[src/rtl/hidden_cpu_sequencer.sv]
// hidden_cpu_sequencer: program buffer and instruction streamer for the
// 8-bit hidden CPU core.
//
// A program is loaded byte by byte over load_valid/load_data/load_ready.
// On start, the CPU is held in reset (cpu_rst) for RST_CYCLES cycles.
// The stored program is then streamed on instr/instr_valid, one byte per cycle.
// A one-cycle done pulse marks normal completion. halt aborts a run.
// busy is high whenever the block is not idle. len is the stored program length.
//
// Ports: clk, rst_n (sync, active-low), load_valid, load_data[7:0], load_ready,
//        clear, start, repeats[3:0], halt, cpu_rst, instr[7:0], instr_valid,
//        busy, done, len[$clog2(DEPTH):0]
//
// Optional feature macro: HIDDEN_SEQ_LOOP_EN. When it is defined, repeats
// adds extra passes over the program. When it is undefined, every run is a
// single pass and the pass counter is not built.
module hidden_cpu_sequencer #(
  parameter int         DEPTH      = 16,
  parameter int         RST_CYCLES = 2,
  parameter logic [7:0] IDLE_INSTR = 8'h00
) (
  input  logic                   clk,
  input  logic                   rst_n,
  input  logic                   load_valid,
  input  logic [7:0]             load_data,
  output logic                   load_ready,
  input  logic                   clear,
  input  logic                   start,
  input  logic [3:0]             repeats,
  input  logic                   halt,
  output logic                   cpu_rst,
  output logic [7:0]             instr,
  output logic                   instr_valid,
  output logic                   busy,
  output logic                   done,
  output logic [$clog2(DEPTH):0] len
);
  localparam int AW = $clog2(DEPTH);
  localparam int LW = AW + 1;
  localparam int CW = $clog2(RST_CYCLES + 1);

  typedef enum logic [1:0] {IDLE, CRST, RUN, DONE} state_t;

  state_t          state, state_d;
  logic [7:0]      mem [DEPTH];
  logic [AW-1:0]   idx, idx_d;
  logic [LW-1:0]   len_d;
  logic [CW-1:0]   cnt, cnt_d;
  logic            cpu_rst_d, valid_d, done_d, busy_d;
  logic [7:0]      instr_d;
  logic            start_go, accept, more;

`ifdef HIDDEN_SEQ_LOOP_EN
  logic [3:0] pass, pass_d;
  assign more = (pass != 4'd0);
`else
  logic unused_repeats;
  assign unused_repeats = ^repeats;
  assign more = 1'b0;
`endif

  assign load_ready = (state == IDLE) && (len < LW'(DEPTH));
  // clear beats start, and an accepted start beats a same-cycle load
  assign start_go   = start && !clear && (len != '0);
  assign accept     = load_valid && load_ready && !clear && !start_go;

  // Store is not reset; writes are blocked while reset is asserted.
  always_ff @(posedge clk) begin
    if (rst_n && accept) mem[len[AW-1:0]] <= load_data;
  end

  // Outputs are computed one cycle ahead so every output leaves a flop.
  always_comb begin
    state_d   = state;
    idx_d     = idx;
    len_d     = len;
    cnt_d     = cnt;
    cpu_rst_d = cpu_rst;
    instr_d   = IDLE_INSTR;
    valid_d   = 1'b0;
    done_d    = 1'b0;
`ifdef HIDDEN_SEQ_LOOP_EN
    pass_d    = pass;
`endif
    case (state)
      IDLE: begin
        if (clear) begin
          len_d = '0;
        end else if (start_go) begin
          state_d   = CRST;
          cnt_d     = '0;
          idx_d     = '0;
          cpu_rst_d = 1'b1;
`ifdef HIDDEN_SEQ_LOOP_EN
          pass_d    = repeats;
`endif
        end else if (accept) begin
          len_d = len + LW'(1);
        end
      end
      CRST: begin
        if (halt) begin
          state_d   = IDLE;
          cpu_rst_d = 1'b1;
        end else if (cnt == CW'(RST_CYCLES - 1)) begin
          state_d   = RUN;
          cpu_rst_d = 1'b0;
          valid_d   = 1'b1;
          instr_d   = mem[0];
          idx_d     = '0;
        end else begin
          cnt_d = cnt + CW'(1);
        end
      end
      RUN: begin
        if (halt) begin
          state_d   = IDLE;
          cpu_rst_d = 1'b1;
        end else if (LW'(idx) == len - LW'(1)) begin
          // end of a pass: wrap with no bubble, or finish
          if (more) begin
            idx_d   = '0;
            valid_d = 1'b1;
            instr_d = mem[0];
`ifdef HIDDEN_SEQ_LOOP_EN
            pass_d  = pass - 4'd1;
`endif
          end else begin
            state_d = DONE;
            done_d  = 1'b1;
          end
        end else begin
          idx_d   = idx + AW'(1);
          valid_d = 1'b1;
          instr_d = mem[idx_d];
        end
      end
      DONE:    state_d = IDLE;
      default: state_d = IDLE;
    endcase
    busy_d = (state_d != IDLE);
  end

  always_ff @(posedge clk) begin
    if (!rst_n) begin
      state       <= IDLE;
      idx         <= '0;
      len         <= '0;
      cnt         <= '0;
      cpu_rst     <= 1'b1;
      instr       <= IDLE_INSTR;
      instr_valid <= 1'b0;
      done        <= 1'b0;
      busy        <= 1'b0;
`ifdef HIDDEN_SEQ_LOOP_EN
      pass        <= 4'd0;
`endif
    end else begin
      state       <= state_d;
      idx         <= idx_d;
      len         <= len_d;
      cnt         <= cnt_d;
      cpu_rst     <= cpu_rst_d;
      instr       <= instr_d;
      instr_valid <= valid_d;
      done        <= done_d;
      busy        <= busy_d;
`ifdef HIDDEN_SEQ_LOOP_EN
      pass        <= pass_d;
`endif
    end
  end
endmodule

[config.mk]
export PLATFORM = asap7
export DESIGN_NAME = hidden_cpu_sequencer
export DESIGN_NICKNAME = d
export VERILOG_FILES = /design/src/rtl/hidden_cpu_sequencer.sv
export SDC_FILE = /design/constraint.sdc
export NUM_CORES = 1
export LEC_CHECK = 0
export ABC_AREA = 1
export CAP_MARGIN = 0
export CORE_ASPECT_RATIO = 1.25
export CORE_UTILIZATION = 40
export CORNER = TC
export DETAILED_ROUTE_END_ITERATION = 8
export DONT_BUFFER_PORTS = 1
export PLACE_DENSITY = 0.66
export SLEW_MARGIN = 20
export SYNTH_ARGS = -nofsm -noshare
export SYNTH_HDL_FRONTEND = slang
export SYNTH_SLANG_ARGS = --single-unit
[constraint.sdc]
# times in ps, capacitances in fF
create_clock -name clk -period 400 [get_ports clk]
set_clock_uncertainty 20 [all_clocks]
set_input_delay 120 -clock clk [delete_from_list [all_inputs] [get_ports clk]]
set_output_delay 120 -clock clk [all_outputs]
set_load 0.5 [all_outputs]
* Word-level counts from Yosys, hierarchy flattened
Memory sizes are Yosys's and may differ from the RTL's.
Cells that the tools add are included.
** Operators by class
- Order comparisons :: 1
- Reduce and logical (&&, ||, !) cells :: 20
- Equal/unequal tests :: 15
- Add/sub/neg operators :: 4
- Mux-type cells :: 41
- Bitwise gates (word level) :: 2
** Operators by type and width (count)
- $mux 8 :: 4
- $mux 4 :: 6
- $mux 2 :: 10
- $ne 2x2->1 const B :: 9
- $pmux 8 s2 :: 1
- $mux 5 :: 3
- $mux 1 :: 12
- $pmux 4 s3 :: 1
- $reduce_and 5->1 :: 2
- $pmux 2 s4 :: 1
- $logic_and 1x1->1 :: 7
- $reduce_and 7->1 :: 1
- $reduce_bool 2->1 :: 3
- $add 5x1->5 const B :: 1
- $eq 4x5->1 :: 1
- $lt 5x5->1 const B :: 1
- $reduce_bool 5->1 :: 1
- $sub 5x1->5 const B :: 1
- $add 4x1->4 const B :: 1
- $eq 2x1->1 const B :: 2
- $eq 2x2->1 const B :: 2
- $pmux 2 s2 :: 1
- $ne 3x3->1 const B :: 1
- $pmux 1 s3 :: 1
- other kinds (8) :: 10
** Storage, ports and cells
- Register bits after elaboration :: 25
- Bits in writable memories :: 128
- Input port bits :: 18
- Output and inout bits :: 18
- Memories kept :: 1
- Word-level logic and storage cells :: 93
** Memories
- mem :: depth 16, width 8, rd ports 2, clocked after Yosys merged registers in 0, wr ports 1, line 45 : logic [7:0] mem [DEPTH];

* Longest topological paths before layout
Gate-level depths: netlist of the first run.
- Word-level depth :: 8
- Gate-level depth with buffers :: 11

* Worst setup path before layout of the first run
No wires, ideal clock.
- Kind :: input-to-reg
- From :: input clear
- To :: memory mem[15][4]
- Path slack :: 68.5 ps
- Data required time :: 362.4 ps
- Data arrival time :: 293.9 ps
- Stages on the path :: 8
- Setup time :: 17.6 ps
- Path buffers :: 1
- Cell sequence :: INVx1 AND4x2 NAND2x2 INVx3 NAND2x2 BUFx3 NAND2x1 OA21x2
** On the way
- Word-level cells in the longest chain between the ends :: 8
** Ends and longest elaborated chain
- start: declaration :: line 27 : input logic clear,
- $logic_not 1->1 * :: line 64, 65
- $logic_and 1x1->1 (2 in a row) :: line 64 : assign start_go = start && !clear && (len != '0);
- $logic_not 1->1 :: line 65 : assign accept = load_valid && load_ready && !clear && !start_go;
- $logic_and 1x1->1 * :: line 65
- $logic_and 1x1->1 * :: line 69 : if (rst_n && accept) mem[len[AW-1:0]] <= load_data;
- $mux 1 * :: line 69
- $mux 1 (implied by the code) * :: line 69
- end: declaration :: line 45
Every way passes the cells marked *; elsewhere a longest branch is shown, timed or not.

* Final worst setup path of the first run
- From :: register idx[0]
- To :: register instr[5]
** On the way
- Word-level cells in the longest chain between the ends :: 5
** Ends and longest elaborated chain
- start: declaration :: line 46 : logic [AW-1:0] idx, idx_d;
- start signal: assignment :: line 160 : idx <= idx_d;
- $add 4x1->4 :: line 133 : idx_d = idx + AW'(1);
- $mem_v2 16x8
- $mux 8 * :: line 119 : end else if (LW'(idx) == len - LW'(1)) begin
- $mux 8 * :: line 116 : if (halt) begin
- $pmux 8 s2 * :: line 85 : case (state)
- end signal: assignment :: line 164 : instr <= instr_d;
- end: declaration :: line 32 : output logic [7:0] instr,
Marks and branches as above.
A chain may end at the register's enable or synchronous reset.

==> impl_metrics.py, run 1 <==
metrics = {
    "grt": {
        "top_usage_layer": "M2",
        "m2_usage_pct": 19.2,
        "grt_pass1_wl_mm": 3.85,
        "grt_max_degree": 33,
        "grt_overflow": 0,
        "grt_pass1_vias": 7071,
        "grt_usage_pct": 8.34,
        "m3_usage_pct": 17.6,
        "grtUsagem4_pct": 2.11,
    },
    "critical_path": {
        "crit_top_cell": "NAND2x1",
        "crit_chain": "NOR2x2 > AND2x2 > XOR2x2 > INVx2 > AO21x1 > NAND2x1 > NAND2x1 > AOI21x1",
        "cp.arrival_ps": 420,
        "path_buf_inv": 1,
        "cpLargestDelayFamily": "simple AND/OR/NAND/NOR gates",
        "critPathLaunchType": "flip-flop",
        "endpoint_kind": "flip-flop",
        "path_class": "flip-flop to flip-flop",
        "crit_slowest_cell": "DFFHQNx1",
        "r2r_start": "idx[0]",
        "max_stage_delay_ps": 83,
        "critPathRequiredTime_ps": 447,
        "crit_start": "idx[0]",
        "crit_fanout": 10,
        "r2r_slack_ps": 27,
    },
    "cts": {
        "clock_path_buffers": 2,
        "cts_tree": "done",
        "numCtsBuffers": 17,
        "cts_hold_buf": 0,
        "h-tree-depth": 4,
        "cts.sinks": 153,
        "clock_latency_ps": 85,
        "post_cts_resized": 0,
        "cts-root-buf": "BUFx4",
        "cts_setup_buffers": 0,
        "clkTransAtPathRegs_ps": 17,
    },
    "cells_and_area": {
        "drive_gt1_share_pct": 13.9,
        "final_nets": 950,
        "fillers": 1468,
        "antenna_cells": 0,
        "multi_input_area_um2": 62.5,
        "register_area_um2": 44.6,
        "instances_no_fill": 1085,
        "final_common_cell": "DFFHQNx1",
        "final_cell_mix": "153 x DFFHQNx1, 152 x NAND2x1, 134 x AO21x1",
        "syn_to_final_growth_pct": 6.05,
    },
    "drt": {
        "drcViolationCount": 0,
        "vias_per_cell": 7.29,
        "dr.pass1.iters": 4,
        "wl_mm": 2.54,
        "drtAntennaViolNets": 0,
        "drt_iter0_markers": 128,
        "wl_per_cell_um": 2.34,
        "via_count": 7907,
    },
    "synthesis": {
        "synth_cells": 957,
        "syn_area_um2": 117,
        "ys_types": 34,
        "synth.net_count": 975,
        "synth_warnings": 1,
        "ys_ff_latch": 153,
        "synth.avg_cell_area_um2": 0.123,
        "seq_area_frac_synth_pct": 38.0,
    },
    "job": {
        "drv_cap": 0,
    },
    "power_and_ir_drop": {
        "p_per_area_nw_per_um2": 8760,
        "p_leak_nw": 119,
        "ir_drop_v": 0.00313,
    },
    "worst_hold_path": {
        "min-delay-start": "rst_n",
        "min-delay-path-class": "primary input to flip-flop",
    },
    "sta": {
        "rsz0062_at_grt": "false",
        "min_period_ps": 373,
        "fin_setup_tns_ps": 0,
        "fin_crit_sh_pct": 93.4,
        "setup_viol": 0,
        "slew_violations": 0,
        "max_slew_margin_pct": 51.2,
        "tightestPinTransition_ps": 156,
        "fmax_mhz": 2680,
        "finalHoldViolCount": 0,
    },
    "floorplan": {
        "io_pins": 36,
        "die_area_um2": 366,
        "dieHeight_um": 21.2,
        "fp.dieW_um": 17.3,
        "fp.coreArea_um2": 289,
        "rows": 70,
        "start_util_pct": 40.7,
    },
    "place": {
        "dp_hpwl_mm": 1.70,
        "gp_congestion": 0.554,
        "numPortBuffers": 0,
        "place_inst": 1053,
    },
    "outcome": {
        "outcome": "finished clean",
    },
}
[cell type report]
cell class                 count  share of cell area, %
timing repair buffer          22                   1.69
clock inverter                 7                  0.960
multi-input combinational    632                   50.2
inverter                     106                   3.84
sequential                   153                   35.8
clock buffer                  25                   4.19
tap                          140                   3.28
[metal layers]
layer / up-vias / wire length, um
M7: - / 0
M1: 3097 / -
M6: 0 / 0
M3: 370 / 1310
M4: 24 / 200
M2: 4416 / 997
M5: 0 / 27
[synth_stat cells, drive strengths merged]
library cell	instances	area, um^2
NAND2	159	14.3
DFFHQN	153	44.6
AO21	136	11.9
INV	106	4.77
NOR2	72	6.42
OR3	67	5.86
BUF	66	5.51
AOI22	43	6.27
OAI21	34	3.97
AOI21	32	3.73
OA21	23	2.35
AND2	17	1.60
AND3	13	1.37
XOR2	9	1.44
OAI22	8	1.17
AND4	5	0.525
OR4	5	0.510
OR2	3	0.262
AO22	2	0.262
AO32	1	0.117
NAND3	1	0.160
OA211	1	0.117
XNOR2	1	0.160
[where the power goes]
group          internal [mW]  switching, mW  total [mW]  leakage [nW]
logic                 0.0499         0.0715       0.122          76.9
clock network          0.283          0.195       0.479          8.81
registers              0.481        0.00944       0.491          33.0
[path summary, 6_finish.rpt]
kind	to	depth (start not counted)
max	instr[5]	8
min	idx[0]	2
max reg2reg	instr[5]	8
min reg2reg	cpu_rst	3
[kinds of logic (layout without fill, tap and decap cells)]
logic type	Yosys count	after routing	share of synthesized area, %
xor gates and xnor gates	10	10	1.37
DFF	153	153	38.0
AOI/OAI and AO/OA	280	280	25.5
buffers and inverters	172	160	8.75
and+or+nand+nor	342	342	26.4
[stage by stage]
stage	total power, mW	worst slack (ps)	cell area (um^2)	hold slack, ps	util (%)
floorplan	0.615	68.5	117	40.4	-
global placement	0.626	32.8	118	42.5	40.9
detailed placement	0.627	32.7	118	43.3	40.9
CTS	1.09	28.4	125	11.6	43.1
global route	1.11	14.7	125	11.5	43.1
finish	1.09	26.6	125	16.3	43.1
[worst reg2reg max path, stage by stage, from the launching register on]
cell,delay (ps)
DFFHQNx1,83
NOR2x2,49
AND2x2,35
XOR2x2,54
INVx2,39
AO21x1,32
NAND2x1,14
NAND2x1,13
AOI21x1,17
[flip-flops by register name, indices dropped and copies added, names as in the netlist]
register / cells
busy: 1
cnt: 2
cpu_rst: 1
done: 1
idx: 4
instr: 8
instr_valid: 1
len: 5
mem: 128
state: 2
(Power assumes the default switching activity.)
==> run 2: changes to the inputs <==
--- a/config.mk
+++ b/config.mk
@@ -12,6 +12,7 @@
 export CORNER = TC
 export DETAILED_ROUTE_END_ITERATION = 8
 export DONT_BUFFER_PORTS = 1
+export MAX_ROUTING_LAYER = M5
 export PLACE_DENSITY = 0.66
 export SLEW_MARGIN = 20
 export SYNTH_ARGS = -nofsm -noshare
==> constraint.sdc (replaced) <==
# times in ps, capacitances in fF
create_clock -name clk -period 400 [get_ports clk]
set_clock_uncertainty 20 [all_clocks]
set_input_delay 120 -clock clk [delete_from_list [all_inputs] [get_ports clk]]
set_output_delay 120 -clock clk [all_outputs]
set_load 1 [all_outputs]
==> run 2 against run 1 <==
Design area increased by 0.71%; power up 5.5%; maximum frequency shrank 0.16%; via count down 0.90%; register-to-register slack barely moved; critical path type unchanged; sequential power about the same; highest routed layer unchanged; count of clock-buffer cells in the layout up 1; largest power group is now the clock network; routed wire length is 0.63% higher.
==> impl_metrics.py, run 2 (synthesis results as in run 1) <==
metrics = {
    "outcome": {
        "outcome": "finished clean",
    },
    "place": {
        "numPortBuffers": 0,
        "gp_congestion": 0.615,
        "dp_hpwl_mm": 1.73,
        "dp_slack_ps": 32.1,
    },
    "drt": {
        "drtAntennaViolNets": 0,
        "vias_per_cell": 7.21,
        "via_count": 7836,
        "dr.pass1.iters": 4,
        "drt_iter0_markers": 118,
        "drcViolationCount": 0,
        "wl_per_cell_um": 2.35,
        "wl_mm": 2.55,
    },
    "cts": {
        "clock_latency_ps": 86,
        "h-tree-depth": 4,
        "cts-root-buf": "BUFx4",
        "numCtsBuffers": 17,
        "post_cts_resized": 0,
        "cts_setup_buffers": 0,
        "cts.sinks": 153,
        "cts_hold_buf": 0,
        "clkTransAtPathRegs_ps": 18,
        "clock_path_buffers": 2,
        "cts_tree": "done",
    },
    "power_and_ir_drop": {
        "p_leak_nw": 121,
        "p_per_area_nw_per_um2": 9180,
        "ir_drop_v": 0.00281,
        "p_total_mw": 1.15,
    },
    "sta": {
        "rsz0062_at_grt": "false",
        "fin_setup_tns_ps": 0,
        "min_period_ps": 374,
        "fin_crit_sh_pct": 93.5,
        "finalHoldViolCount": 0,
        "fmax_mhz": 2670,
        "worst_slack_ps": 26.0,
        "slew_violations": 0,
        "setup_viol": 0,
        "whs_ps": 13.2,
        "tightestPinTransition_ps": 149,
        "max_slew_margin_pct": 53.3,
    },
    "critical_path": {
        "path_buf_inv": 1,
        "crit_fanout": 10,
        "path_class": "flip-flop to flip-flop",
        "crit_chain": "NOR2x2 > AND2x2 > XOR2x2 > INVx2 > AO21x1 > NAND2x1 > NAND2x1 > AOI21x1",
        "endpoint_kind": "flip-flop",
        "crit_top_cell": "NAND2x1",
        "crit_slowest_cell": "DFFHQNx1",
        "critPathRequiredTime_ps": 447,
        "cpLargestDelayFamily": "simple AND/OR/NAND/NOR gates",
        "max_stage_delay_ps": 83,
        "cp.arrival_ps": 421,
        "critPathLaunchType": "flip-flop",
    },
    "worst_hold_path": {
        "min-delay-path-class": "primary input to flip-flop",
    },
    "cells_and_area": {
        "fillers": 1453,
        "final_nets": 952,
        "register_area_um2": 44.6,
        "antenna_cells": 0,
        "drive_gt1_share_pct": 14.0,
        "multi_input_area_um2": 62.5,
        "final_util_pct": 43.4,
        "largest_reg_flops": 128,
        "syn_to_final_growth_pct": 6.80,
        "final_common_cell": "DFFHQNx1",
        "final_cell_mix": "153 x DFFHQNx1, 152 x NAND2x1, 134 x AO21x1",
    },
    "grt": {
        "grt_overflow": 0,
        "grt_pass1_vias": 7126,
        "grt_usage_pct": 11.1,
        "grt_pass1_wl_mm": 3.92,
        "grt_max_degree": 33,
    },
    "floorplan": {
        "rows": 70,
        "die_area_um2": 366,
        "fp.coreArea_um2": 289,
        "dieHeight_um": 21.2,
        "start_util_pct": 40.7,
        "io_pins": 36,
        "fp.dieW_um": 17.3,
    },
    "job": {
        "drv_cap": 0,
    },
}
[run 2: changes by cell type in the layout (fill, tap and decap cells not counted)]
cell,previous run,this run
BUFx3,19,20
INVx3,2,3
BUFx6f,3,4
BUFx2,3,2
CKINVDCx6p67,1,0
BUFx10,17,16
BUFx24,3,6
INVx5,1,0
[run 2: cell type report]
type                       instances  area share [%]
tap                              140            3.26
clock inverter                     6           0.651
inverter                         106            3.81
multi-input combinational        632            49.9
timing repair buffer              24            1.86
clock buffer                      26            4.99
sequential                       153            35.6
[run 2: per-layer routing]
| metal | up-vias | GRT usage (%) | wire length, um |
|---|---|---|---|
| M4 | 25 | 1.95 | 183 |
| M7 | - | - | 0 |
| M1 | 3101 | - | - |
| M6 | 0 | - | 0 |
| M5 | 0 | 1.54 | 32 |
| M2 | 4384 | 19.9 | 1020 |
| M3 | 326 | 17.9 | 1320 |
[run 2: worst reg2reg max path, delay by kind of cell, from the launching register on]
family	cells	stage delay (ps)
buf+inv	1	39
simple gates	4	111
compound gates	2	49
xor+xnor	1	54
flops	1	83
[run 2: power breakdown]
part           internal, mW  switching [mW]
Sequential            0.481         0.00962
Combinational        0.0503          0.0719
Clock                 0.342           0.196
Total                 0.873           0.277
[run 2: worst paths after layout]
path	endpoint	startpoint	slack, ps	cells after the start
worst min-delay path	idx[0]	rst_n	13	2
worst max register to register	instr[5]	idx[0]	26	8
worst max-delay path	instr[5]	idx[0]	26	8
worst min register to register	mem[9][7]	mem[9][7]	44	2
[run 2: stage by stage]
stage,std cells,instance area [um^2]
final,1087,125
after CTS,1087,125
after global placement,1055,118
after floorplan,957,117
after global routing,1087,125
after detailed placement,1055,118
==> run 3: changes to the inputs <==
--- a/config.mk
+++ b/config.mk
@@ -5,7 +5,6 @@
 export SDC_FILE = /design/constraint.sdc
 export NUM_CORES = 1
 export LEC_CHECK = 0
-export ABC_AREA = 1
 export CAP_MARGIN = 0
 export CORE_ASPECT_RATIO = 1.25
 export CORE_UTILIZATION = 40
==> run 3 against run 2 <==
Sequential power decreased by 0.8%; synthesized cell count fell by 15%; final cell count down 14%; global-route usage is 1.2 points lower; largest cell class unchanged; synthesized area decreased by 7.0%; count of clock-buffer cells in the layout shrank 1; routed wire length shrank 17%.
==> impl_metrics.py, run 3 <==
metrics = {
    "sta": {
        "fin_crit_sh_pct": 92.5,
        "max_slew_margin_pct": 51.4,
        "min_period_ps": 370,
        "fin_setup_tns_ps": 0,
        "fmax_mhz": 2700,
        "setup_viol": 0,
        "slew_violations": 0,
        "finalHoldViolCount": 0,
        "rsz0062_at_grt": "false",
        "tightestPinTransition_ps": 156,
    },
    "grt": {
        "grt_overflow": 0,
        "grt_pass1_vias": 6173,
        "grt_pass1_wl_mm": 3.29,
        "grt_usage_pct": 9.95,
        "grt_max_degree": 31,
    },
    "cts": {
        "cts_setup_buffers": 0,
        "cts_tree": "done",
        "post_cts_resized": 0,
        "h-tree-depth": 4,
        "cts-root-buf": "BUFx4",
        "clock_latency_ps": 85,
        "cts_hold_buf": 0,
        "numCtsBuffers": 17,
        "clkTransAtPathRegs_ps": 16,
        "clock_path_buffers": 2,
        "cts.sinks": 153,
    },
    "drt": {
        "wl_per_cell_um": 2.27,
        "wl_mm": 2.13,
        "via_count": 7027,
        "drt_iter0_markers": 175,
        "drtAntennaViolNets": 0,
        "vias_per_cell": 7.49,
        "dr.pass1.iters": 4,
        "drcViolationCount": 0,
    },
    "place": {
        "gp_congestion": 0.587,
        "dp_hpwl_mm": 1.41,
        "numPortBuffers": 0,
    },
    "cells_and_area": {
        "drive_gt1_share_pct": 36.9,
        "antenna_cells": 0,
        "largest_reg_flops": 128,
        "final_util_pct": 42.4,
        "final_cell_mix": "152 x NAND2x1, 152 x DFFHQNx1, 150 x OA21x2",
        "syn_to_final_growth_pct": 5.07,
        "final_nets": 807,
    },
    "critical_path": {
        "cpLargestDelayFamily": "simple AND/OR/NAND/NOR gates",
        "crit_slowest_cell": "DFFHQNx2",
        "crit_chain": "NOR3x1 > XNOR2x2 > INVx1 > OR3x1 > OA21x2 > OAI22x1",
        "max_stage_delay_ps": 97,
        "rr_worst_depth": 6,
        "path_class": "flip-flop to flip-flop",
        "endpoint": "instr[4]",
        "crit_start": "idx[1]",
        "r2r_start": "idx[1]",
        "r2r_slack_ps": 30,
        "cp.depth": 6,
        "rr_endpoint": "instr[4]",
        "endpoint_kind": "flip-flop",
        "path_buf_inv": 1,
        "critPathLaunchType": "flip-flop",
        "critPathRequiredTime_ps": 449,
        "crit_fanout": 16,
        "cp.arrival_ps": 419,
    },
    "synthesis": {
        "synth_cells": 812,
        "synth.avg_cell_area_um2": 0.134,
        "synth_most_common_cell": "DFFHQNx1",
        "synth_warnings": 1,
        "yosys.area.top_type": "DFFHQNx1",
        "seq_area_frac_synth_pct": 40.9,
        "synth.area.top_cells": "DFFHQNx1 41%, OA21x2 14%, NAND2x1 12%",
        "syn_area_um2": 109,
        "synth_common_cells": "153 x DFFHQNx1, 152 x NAND2x1, 150 x OA21x2, 46 x INVx1, 39 x AO21x1",
        "synthFlopType": "DFFHQNx1",
        "synthDominantCellAreaShare_pct": 40.9,
        "synth.net_count": 830,
        "ys_ff_latch": 153,
        "ys_async_sr_fraction_pct": 0,
        "ys_types": 40,
    },
    "power_and_ir_drop": {
        "ir_drop_v": 0.00299,
        "p_leak_nw": 122,
        "p_per_area_nw_per_um2": 8830,
    },
    "floorplan": {
        "fp.dieW_um": 16.8,
        "dieHeight_um": 20.5,
        "rows": 68,
        "die_area_um2": 343,
        "start_util_pct": 40.3,
        "fp.coreArea_um2": 271,
        "io_pins": 36,
    },
    "worst_hold_path": {
        "min-delay-path-class": "primary input to flip-flop",
    },
    "outcome": {
        "outcome": "finished clean",
    },
    "job": {
        "drv_cap": 0,
    },
}
## run 3: cell types whose count changed after synthesis, sizes merged, moves of 22 or more
cell   previous run  this run
NOR2             72        16
INV             106        48
OA211             1        30
OAI21            34        12
AOI21            32         8
AO21            136        40
OR3              67        14
OA21             23       150
AOI22            43         0
## run 3: final cells by class
| type | instances | area (um^2) |
|---|---|---|
| clock buffers | 25 | 5.31 |
| inverters | 48 | 2.13 |
| multi-input cells | 542 | 54.9 |
| well taps | 136 | 3.97 |
| flip-flops and latches | 153 | 44.6 |
| repair buffers | 27 | 2.60 |
| fillers | 1274 | 156 |
| clock inverters | 7 | 1.17 |
## run 3: metrics by stage
stage / power, mW / hold WS [ps] / setup slack (ps) / instance area, um^2 / cells
after global routing: 1.03 / 10.6 / 24.1 / 115 / 938
after CTS: 1.02 / 14.8 / 36.1 / 115 / 938
after global placement: 0.549 / 36.8 / 16.8 / 108 / 906
after floorplan: 0.550 / 34.9 / 35.5 / 109 / 812
after detailed placement: 0.550 / 37.4 / 15.9 / 108 / 906
final: 1.01 / 17.1 / 30.0 / 115 / 938
## run 3: layer usage
layer | share of wire [%] | up-vias | wire [um] | global-route usage, %
M3 | 49 | 281 | 1040 | 15.1
M6 | 0 | 0 | 0 | -
M1 | - | 2756 | - | -
M4 | 7.8 | 25 | 166 | 2.26
M5 | 1.3 | 0 | 27 | 1.56
M7 | 0 | - | 0 | -
M2 | 42 | 3965 | 897 | 18.3
## run 3: logic make-up after synthesis
group	Yosys count	synth area share [%]
AOI/OAI and AO/OA	282	28.1
and+or+nand+nor	254	21.4
xor gates and xnor gates	6	0.881
DFF	153	40.9
buffers and inverters	117	8.83
## run 3: how the worst min path moves through the flow
stage,start,slack (ps),endpoint,depth (start not counted)
after floorplan,mem[0][7],35,instr[7],1
after global placement,mem[0][7],37,instr[7],1
after detailed placement,mem[0][7],37,instr[7],1
after CTS,rst_n,15,cnt[1],1
after global routing,rst_n,11,cnt[1],1
final,rst_n,17,cnt[1],1
## run 3: worst reg2reg max path, stage delays in order (launching register included)
cell and delay, ps:
DFFHQNx2 97, NOR3x1 65, XNOR2x2 65, INVx1 32
OR3x1 39, OA21x2 23, OAI22x1 14
## run 3: where the power goes
group          internal (mW)  switching (mW)  total (mW)
clock                  0.287           0.190       0.477
combinational         0.0286          0.0193      0.0480
sequential             0.475          0.0122       0.487
